`config.mk`:
```
export PLATFORM = asap7
export DESIGN_NAME = lane_renderer
export DESIGN_NICKNAME = d
export VERILOG_FILES = /design/src/rtl/lane_renderer.sv
export SDC_FILE = /design/constraint.sdc
export NUM_CORES = 1
export LEC_CHECK = 0
export CAP_MARGIN = 30
export CORE_UTILIZATION = 63
export CORNER = TC
export DETAILED_ROUTE_END_ITERATION = 12
export DONT_BUFFER_PORTS = 1
export HOLD_SLACK_MARGIN = 15.0
export PLACE_DENSITY = 0.91
export RECOVER_POWER = 25
export REMOVE_ABC_BUFFERS = 1
export SYNTH_ARGS = -nofsm -noshare
export SYNTH_HDL_FRONTEND = slang
export SYNTH_SLANG_ARGS = --single-unit
```
`constraint.sdc`:
```
# times in ps, capacitances in fF
create_clock -name clk -period 390 [get_ports clk]
set_input_delay 39 -clock clk [delete_from_list [all_inputs] [get_ports clk]]
set_output_delay 39 -clock clk [all_outputs]
set_load 0.5 [all_outputs]
```
`src/rtl/lane_renderer.sv`:
```
`default_nettype none
// ============================================================================
//  Module      : lane_renderer
//  Description : Multi-lane vertical stripe renderer for the VGA note highway.
//                Draws N_LANES coloured stripes from the pixel coordinate
//                stream. A lane flashes for FLASH_FRAMES frames after a
//                button press, and each lane shows a hit-zone band.
//                Output colour is registered (1-cycle latency).
//  Ports       : clk        - pixel/system clock
//                rst_n      - synchronous active-low reset
//                col, row   - current pixel coordinate (10 bits each)
//                valid      - high inside the visible region
//                lane_btn   - debounced, synchronised lane buttons (level)
//                lane_rgb   - registered 6-bit RGB pixel colour
//                lane_flash - per-lane flash indicator (registered state)
//  Revision    : 1.0 - initial release
// ============================================================================
module lane_renderer #(
    parameter int                   N_LANES      = 5,
    parameter int                   LANE_X0      = 105,
    parameter int                   LANE_PITCH   = 70,
    parameter int                   STRIPE_W     = 35,
    parameter logic [6*N_LANES-1:0] LANE_COLORS  = 30'b110100_000011_111100_110000_001100,
    parameter logic [5:0]           FLASH_RGB    = 6'b111111,
    parameter logic [5:0]           HIT_RGB      = 6'b101010,
    parameter int                   HIT_Y0       = 400,
    parameter int                   HIT_Y1       = 420,
    parameter int                   FLASH_FRAMES = 6,
    parameter int                   V_VISIBLE    = 480
) (
    input  logic               clk,
    input  logic               rst_n,
    input  logic [9:0]         col,
    input  logic [9:0]         row,
    input  logic               valid,
    input  logic [N_LANES-1:0] lane_btn,
    output logic [5:0]         lane_rgb,
    output logic [N_LANES-1:0] lane_flash
);

    // ------------------------------------------------------------------
    // Elaboration-time parameter sanity checks
    // ------------------------------------------------------------------
    generate
        if (N_LANES < 1 || N_LANES > 8) begin : g_bad_lanes
            $error("lane_renderer: N_LANES must be in 1..8");
        end
        if (LANE_X0 + (N_LANES - 1) * LANE_PITCH + STRIPE_W > 1023) begin : g_bad_geometry
            $error("lane_renderer: last lane extends beyond column 1023");
        end
        if (FLASH_FRAMES < 1 || FLASH_FRAMES > 255) begin : g_bad_flash
            $error("lane_renderer: FLASH_FRAMES must be in 1..255");
        end
    endgenerate

    localparam logic [7:0] c_flash_frames = 8'(FLASH_FRAMES);
    localparam logic [9:0] c_v_visible    = 10'(V_VISIBLE);
    localparam logic [9:0] c_hit_y0       = 10'(HIT_Y0);
    localparam logic [9:0] c_hit_y1       = 10'(HIT_Y1);

    typedef enum logic [0:0] {
        S_IDLE  = 1'b0,
        S_FLASH = 1'b1
    } lane_state_t;

    logic [N_LANES-1:0] r_btn_d;
    logic [N_LANES-1:0] w_press;
    logic [N_LANES-1:0] w_in_lane;
    logic [N_LANES-1:0] w_flashing;
    logic               r_frame_cond_d;
    logic               w_frame_cond;
    logic               w_tick;

    // ------------------------------------------------------------------
    // Button edge detect and frame tick. The history register resets to
    // all ones so a button held through reset must be released first.
    // The frame tick is edge-detected so a divided pixel clock that holds
    // (row,col) for several cycles still yields a single pulse per frame.
    // ------------------------------------------------------------------
    assign w_press      = lane_btn & ~r_btn_d;
    assign w_frame_cond = (row == c_v_visible) && (col == 10'd0);
    assign w_tick       = w_frame_cond & ~r_frame_cond_d;

    always_ff @(posedge clk) begin
        if (!rst_n) begin
            r_btn_d        <= '1;
            r_frame_cond_d <= 1'b0;
        end else begin
            r_btn_d        <= lane_btn;
            r_frame_cond_d <= w_frame_cond;
        end
    end

    // ------------------------------------------------------------------
    // Per-lane geometry and flash FSM
    // ------------------------------------------------------------------
    generate
        for (genvar g = 0; g < N_LANES; g++) begin : g_lane
            localparam logic [10:0] c_lo = 11'(LANE_X0 + g * LANE_PITCH);
            localparam logic [10:0] c_hi = 11'(LANE_X0 + g * LANE_PITCH + STRIPE_W);

            lane_state_t r_state;
            lane_state_t w_state_nxt;
            logic [7:0]  r_cnt;
            logic [7:0]  w_cnt_nxt;

            // Strict bounds on both sides: the begin column itself is excluded.
            assign w_in_lane[g]  = ({1'b0, col} > c_lo) && ({1'b0, col} < c_hi);
            assign w_flashing[g] = (r_state == S_FLASH);

            always_ff @(posedge clk) begin
                if (!rst_n) begin
                    r_state <= S_IDLE;
                    r_cnt   <= 8'd0;
                end else begin
                    r_state <= w_state_nxt;
                    r_cnt   <= w_cnt_nxt;
                end
            end

            // A press (new or retrigger) outranks a same-cycle frame tick.
            always_comb begin
                w_state_nxt = r_state;
                w_cnt_nxt   = r_cnt;
                case (r_state)
                    S_IDLE: begin
                        if (w_press[g]) begin
                            w_state_nxt = S_FLASH;
                            w_cnt_nxt   = c_flash_frames;
                        end
                    end
                    S_FLASH: begin
                        if (w_press[g]) begin
                            w_cnt_nxt = c_flash_frames;
                        end else if (w_tick) begin
                            if (r_cnt == 8'd1) begin
                                w_state_nxt = S_IDLE;
                                w_cnt_nxt   = 8'd0;
                            end else begin
                                w_cnt_nxt = r_cnt - 8'd1;
                            end
                        end
                    end
                    default: begin
                        w_state_nxt = S_IDLE;
                        w_cnt_nxt   = 8'd0;
                    end
                endcase
            end
        end
    endgenerate

    assign lane_flash = w_flashing;

    // ------------------------------------------------------------------
    // Colour selection: lowest-index lane wins; uses registered flash state.
    // ------------------------------------------------------------------
    logic       w_win_any;
    logic       w_win_flash;
    logic [5:0] w_win_rgb;
    logic       w_hit_row;
    logic [5:0] w_rgb_nxt;

    always_comb begin
        w_win_any   = 1'b0;
        w_win_flash = 1'b0;
        w_win_rgb   = 6'd0;
        // Walk from the top index down so the lowest matching lane is last to write.
        for (int i = N_LANES - 1; i >= 0; i--) begin
            if (w_in_lane[i]) begin
                w_win_any   = 1'b1;
                w_win_flash = w_flashing[i];
                w_win_rgb   = LANE_COLORS[6*i +: 6];
            end
        end
    end

    assign w_hit_row = (row >= c_hit_y0) && (row <= c_hit_y1);

    always_comb begin
        w_rgb_nxt = 6'd0;
        if (valid && w_win_any) begin
            if (w_win_flash) begin
                w_rgb_nxt = FLASH_RGB;
            end else if (w_hit_row) begin
                w_rgb_nxt = HIT_RGB;
            end else begin
                w_rgb_nxt = w_win_rgb;
            end
        end
    end

    always_ff @(posedge clk) begin
        if (!rst_n) begin
            lane_rgb <= 6'd0;
        end else begin
            lane_rgb <= w_rgb_nxt;
        end
    end

endmodule
`default_nettype wire
```
==> results of run 1 <==
[cell families after synthesis]
kind of cell    count (synthesis)
xor+xnor                       32
compound gates                 77
simple gates                  146
flops                          57
buf+inv                        63
[layout make-up]
type	count	area, µm²
clock buffers	16	1.65
multi-input cells	255	27.4
flip-flops and latches	57	16.6
repair buffers	27	1.98
inverters	46	2.01
fillers	354	20.8
well taps	62	1.81
[worst paths after layout]
kind	end	slack (ps)
worst max-delay path	g_lane[1].r_cnt[6]	105
worst min-delay path	lane_rgb[4]	20
worst max register to register	g_lane[1].r_cnt[6]	131
worst min register to register	g_lane[3].r_cnt[0]	62
[where the power goes]
group	internal [mW]	switching, mW	total (mW)
Sequential	0.182	0.00757	0.190
Clock	0.0691	0.0631	0.132
Combinational	0.0351	0.0269	0.0621
[sequential cells by signal, summed over array words and instances, names as in the netlist]
register / cells
g_lane.r_cnt: 40
lane_rgb: 6
g_lane.r_state: 5
r_btn_d: 5
r_frame_cond_d: 1
[through the flow]
step | power, mW | instance area, µm²
final | 0.384 | 51.5
after global routing | 0.394 | 51.5
after CTS | 0.382 | 51.1
after detailed placement | 0.253 | 48.0
after global placement | 0.252 | 48.0
after floorplan | 0.248 | 46.1
[critical path, delay by kind of cell]
kind	cells	cell delay (ps)
AND/OR/NAND/NOR	6	264
buffers and inverters	1	34
[Yosys cell counts]
master,instances,share of area
AND2x2,34,0.063
AND2x4,1,0.0031
AND3x1,18,0.033
AND3x2,1,0.0022
AND4x1,12,0.026
AND5x1,9,0.022
AO21x1,13,0.024
AO222x2,1,0.0037
AOI211x1,5,0.018
AOI21x1,10,0.025
AOI22x1,2,0.0062
BUFx2,13,0.020
BUFx3,4,0.0074
DFFHQNx1,57,0.35
INVx1,46,0.042
NAND2x1,17,0.031
NAND3x1,1,0.0034
NOR2x1,14,0.026
NOR3x1,1,0.0034
OA211x2,7,0.017
OA21x2,34,0.073
OA33x2,1,0.0031
OAI21x1,4,0.0099
OR2x2,11,0.020
OR3x1,13,0.024
OR4x1,8,0.017
OR5x1,6,0.015
XNOR2x1,2,0.0074
XNOR2x2,21,0.071
XOR2x2,9,0.030
[layer usage]
layer  part of all wire  vias up  routed length, µm
M7                    0        -                  0
M6                    0        0                  0
M5                0.049        0                 42
M4                 0.11       40                 92
M3                 0.49      186                417
M2                 0.36     1736                307
M1                    -     1320                  -
[what timing repair did]
item,4_1_cts,5_1_grt
hold buffers,21,5
endpoints found under the hold margin,43,6
setup buffers,0,0
gates resized for setup,0,0
==> impl_metrics.env, run 1 <==
export IMPL_max_slew_worst_pin_slew_ps=87.9
export IMPL_rr_startpoint="r_frame_cond_d"
export IMPL_cts_root_buffer="BUFx2"
export IMPL_dp_cells=421
export IMPL_clkTransAtPathRegs_ps=28
export IMPL_routed_via_count=3282
export IMPL_wl_per_cell_um=1.86
export IMPL_die_y_um=10.7
export IMPL_synth_warnings=1
export IMPL_clkLatencyLatePin_ps=62
export IMPL_maxSlewViolCount=0
export IMPL_cts_tree="done"
export IMPL_io_buffers=0
export IMPL_rsz0062_at_grt="false"
export IMPL_ys_types=30
export IMPL_grt_most_used_layer="M2"
export IMPL_holdPathStages=4
export IMPL_cts_num_sinks=57
export IMPL_grt_use_m4=0.0433
export IMPL_first_iter_violations=111
export IMPL_power_density_mw_per_mm2=7460
export IMPL_die_w_um=10.7
export IMPL_setup_violations_final=0
export IMPL_finalNonFillerCells=463
export IMPL_path_class="in -> reg"
export IMPL_grt_use_m3=0.185
export IMPL_ys_seq_area_frac=0.351
export IMPL_crit_path_start_kind="input pin"
export IMPL_final_core_util=0.712
export IMPL_hpwl_um=614
export IMPL_maxCapViolations=0
export IMPL_grt_start_max_net_pins=23
export IMPL_critical_path_max_fanout=9
export IMPL_via_per_inst=7.09
export IMPL_drive_gt1_frac=0.406
export IMPL_postSynthAreaPerCell_um2=0.126
export IMPL_fin_skew_ps=5.43
export IMPL_final_cell_mix="DFFHQNx1, INVx1, BUFx2, AND2x2, OA21x2"
export IMPL_grt_pass1_vias=3103
export IMPL_drc=0
export IMPL_ant_nets=0
export IMPL_ios=39
export IMPL_maxSlewHeadroom=0.725
export IMPL_max_clock_freq_mhz=3510
export IMPL_cp_end_kind="register"
export IMPL_grt_usage=0.0964
export IMPL_cts_buffer_depth=2
export IMPL_drt_wl_total_um=859
export IMPL_whs_ps=20.1
export IMPL_num_antenna_cells=0
export IMPL_areaGrowthSynthToFinish_pct=8.74
export IMPL_synth_seq_cells=57
export IMPL_start_util=0.655
export IMPL_first_pass_iters=4
export IMPL_std_cell_rows=31
export IMPL_critPathMaxStageDelay_ps=64
export IMPL_synth_comb_area_leader="simple AND/OR/NAND/NOR gates"
export IMPL_finalHoldViolCount=0
export IMPL_m2_usage=0.205
export IMPL_p_leak_nw=47.8
export IMPL_dieArea_um2=114
export IMPL_final_common_cell="DFFHQNx1"
export IMPL_cp_required_ps=446
export IMPL_globalplace_congestion=0.581
export IMPL_setup_slack_ps=105
export IMPL_core_um2=72.3
export IMPL_cts_buffers=9
export IMPL_worstPathCellList="OR5x1 > OR5x1 > OR4x1 > BUFx3 > OR3x1 > AND2x2 > AND2x2"
export IMPL_finalCritPeriodShare=0.730
export IMPL_startpoint="col[5]"
export IMPL_synthXorXnorAreaFrac=0.109
export IMPL_slowest_stage="OR4x1"
export IMPL_place_ws_ps=43.2
export IMPL_synthCells=375
export IMPL_irDropWorstVdd_uv=1960
export IMPL_min_from="row[2]"
export IMPL_crit_arrival_ps=341
export IMPL_h_tree_depth=3
export IMPL_rr_worst_depth=6
export IMPL_final_nets=424
export IMPL_grt_first_pass_wirelength_mm=1.39
export IMPL_period_needed_ps=285
export IMPL_grt_overflow_total=0
export IMPL_synth_compound_area_share=0.180
export IMPL_hp_class="in -> reg"
export IMPL_status="complete, no violations"
export IMPL_syn_area_um2=47.4
export IMPL_yosys_area_share_simple=0.290
export IMPL_synth_adder_area_share=0
export IMPL_fin_tns_setup_ps=0
Note: power is estimated with default switching activity, not from simulation.
==> run 2: changes to the inputs <==
--- a/config.mk
+++ b/config.mk
@@ -6,12 +6,12 @@
 export NUM_CORES = 1
 export LEC_CHECK = 0
 export CAP_MARGIN = 30
-export CORE_UTILIZATION = 63
+export CORE_UTILIZATION = 57
 export CORNER = TC
 export DETAILED_ROUTE_END_ITERATION = 12
 export DONT_BUFFER_PORTS = 1
 export HOLD_SLACK_MARGIN = 15.0
-export PLACE_DENSITY = 0.91
+export PLACE_DENSITY = 0.88
 export RECOVER_POWER = 25
 export REMOVE_ABC_BUFFERS = 1
 export SYNTH_ARGS = -nofsm -noshare
==> constraint.sdc (replaced) <==
# times in ps, capacitances in fF
create_clock -name clk -period 235 [get_ports clk]
set_input_delay 23.5 -clock clk [delete_from_list [all_inputs] [get_ports clk]]
set_output_delay 23.5 -clock clk [all_outputs]
set_load 0.5 [all_outputs]
==> run 2 against run 1 <==
  * The run now ends with negative hold slack, negative setup slack unresolved
  * Clock skew increased by 0.98 ps
  * Die area increased by 8.5%
  * Clock-buffer cell count decreased by 3
  * Routed wire length increased by 9.0%
  * Cell count increased by 14%
  * Total power increased by 84%
  * Design area increased by 11%
  * Sequential share of layout area decreased by 3.3 points
  * Non-clock buffer count increased by 61
  * Flip-flop and latch count unchanged
  * Critical path type is now reg -> reg
  * Largest cell class unchanged
  * Highest routed layer unchanged
==> impl_metrics.env, run 2 (synthesis gave the netlist of run 1 again) <==
export IMPL_status="complete, but fails checks"
export IMPL_violations="negative hold slack, negative setup slack"
export IMPL_startpoint="r_frame_cond_d"
export IMPL_h_tree_depth=3
export IMPL_finalCritPeriodShare=1.04
export IMPL_dpl_cell_area_um2=51.4
export IMPL_die_w_um=11.1
export IMPL_final_nets=485
export IMPL_via_per_inst=6.67
export IMPL_grt_first_pass_wirelength_mm=1.47
export IMPL_irDropWorstVdd_uv=4460
export IMPL_cts_buffer_depth=2
export IMPL_num_fill_cells=396
export IMPL_grt_start_max_net_pins=25
export IMPL_drt_wl_total_um=936
export IMPL_period_needed_ps=244
export IMPL_ant_nets=0
export IMPL_cts_root_buffer="BUFx2"
export IMPL_fin_skew_ps=6.42
export IMPL_maxCapViolations=0
export IMPL_final_common_cell="DFFHQNx1"
export IMPL_cp_end_kind="register"
export IMPL_maxSlewHeadroom=0.811
export IMPL_stdcell_area_um2=57.4
export IMPL_core_um2=80.8
export IMPL_die_y_um=11.1
export IMPL_p_leak_nw=58.6
export IMPL_io_buffers=0
export IMPL_routed_via_count=3520
export IMPL_grt_pass1_vias=3345
export IMPL_maxSlewViolCount=0
export IMPL_critical_path_max_fanout=4
export IMPL_setup_violations_final=15
export IMPL_whs_ps=-45.8
export IMPL_ios=39
export IMPL_hpwl_um=650
export IMPL_m2_usage=0.192
export IMPL_cp_required_ps=294
export IMPL_cts_num_sinks=57
export IMPL_hp_class="in -> reg"
export IMPL_globalplace_congestion=0.571
export IMPL_max_clock_freq_mhz=4100
export IMPL_rsz0062_at_grt="true"
export IMPL_start_util=0.586
export IMPL_num_antenna_cells=0
export IMPL_finalHoldViolCount=27
export IMPL_endpoint="g_lane[1].r_cnt[6]"
export IMPL_grt_use_m4=0.0405
export IMPL_largest_reg_flops=40
export IMPL_top_register="g_lane.r_cnt"
export IMPL_std_cell_rows=33
export IMPL_crit_path_start_kind="register"
export IMPL_areaGrowthSynthToFinish_pct=21.2
export IMPL_max_slew_worst_pin_slew_ps=60.5
export IMPL_reg_largest_list="g_lane.r_cnt (40), lane_rgb (6)"
export IMPL_setup_slack_ps=-8.78
export IMPL_fin_tns_setup_ps=-65.9
export IMPL_rr_startpoint="r_frame_cond_d"
export IMPL_grt_use_m3=0.193
export IMPL_power_density_mw_per_mm2=12300
export IMPL_drc=0
export IMPL_dieArea_um2=124
export IMPL_grt_overflow_total=0
export IMPL_final_cell_mix="DFFHQNx1, BUFx2, INVx1, BUFx3, OA21x2"
export IMPL_first_iter_violations=55
export IMPL_path_class="reg -> reg"
export IMPL_cts_tree="done"
export IMPL_clkLatencyLatePin_ps=63
export IMPL_wl_per_cell_um=1.77
export IMPL_grt_most_used_layer="M3"
export IMPL_drive_gt1_frac=0.494
export IMPL_rr_worst_depth=6
export IMPL_clkTransAtPathRegs_ps=36
export IMPL_cts_buffers=9
export IMPL_crit_arrival_ps=303
export IMPL_grt_usage=0.0932
export IMPL_place_ws_ps=-83.6
export IMPL_r2r_end="g_lane[1].r_cnt[6]"
export IMPL_first_pass_iters=4
export IMPL_reg2reg_slack_ps=-9
[run 2: area by class of cell]
type	instances	area (µm²)	area share
tap	66	1.92	0.0335
clock buffer	13	1.81	0.0315
timing repair buffer	88	7.19	0.125
clock inverter	3	0.292	0.00508
inverter	46	2.04	0.0356
multi-input combinational	255	27.5	0.479
sequential	57	16.6	0.290
[run 2: power by group]
group | switching (mW) | internal, mW | total, mW
clock network | 0.120 | 0.152 | 0.271
logic | 0.0508 | 0.0729 | 0.124
registers | 0.00970 | 0.302 | 0.312
total | 0.180 | 0.526 | 0.706
[run 2: metal layers]
layer,wire [µm],vias to the layer above
M6,0,0
M3,462,227
M1,-,1441
M7,0,-
M4,116,37
M2,328,1815
M5,28,0
[run 2: through the flow]
stage / power (mW) / std cells / util / hold WS, ps
floorplan: 0.411 / 358 / - / 25.4
global placement: 0.430 / 462 / 0.636 / 29.7
detailed placement: 0.432 / 462 / 0.636 / 28.9
CTS: 0.703 / 522 / 0.703 / -45.8
global route: 0.721 / 528 / 0.710 / -48.8
finish: 0.706 / 528 / 0.710 / -45.8
[run 2: worst min path at each step]
stage,start,end,depth (start not counted)
3_3_place_gp,rst_n,g_lane[2].r_cnt[2],1
4_1_cts,rst_n,g_lane[2].r_cnt[2],1
3_5_place_dp,rst_n,g_lane[3].r_cnt[0],1
6_report,rst_n,g_lane[2].r_cnt[2],1
5_1_grt,rst_n,g_lane[2].r_cnt[2],1
2_1_floorplan,rst_n,g_lane[0].r_cnt[0],1
[run 2: worst max-delay path, cell delays in order, from the launching register on]
cell	delay, ps
DFFHQNx1	65
INVx2	15
OR5x1	59
BUFx3	26
AOI21x1	16
XNOR2x2	38
AND2x2	20
[run 2: timing repair]
action / in CTS / in global routing
hold buffers: 40 / 3
pin swaps: 14 / 8
setup endpoints to repair: 23 / 29
hold endpoints to repair: 57 / 40
resized for setup: 2 / 4
gates cloned: 1 / 0
setup buffers: 3 / 3
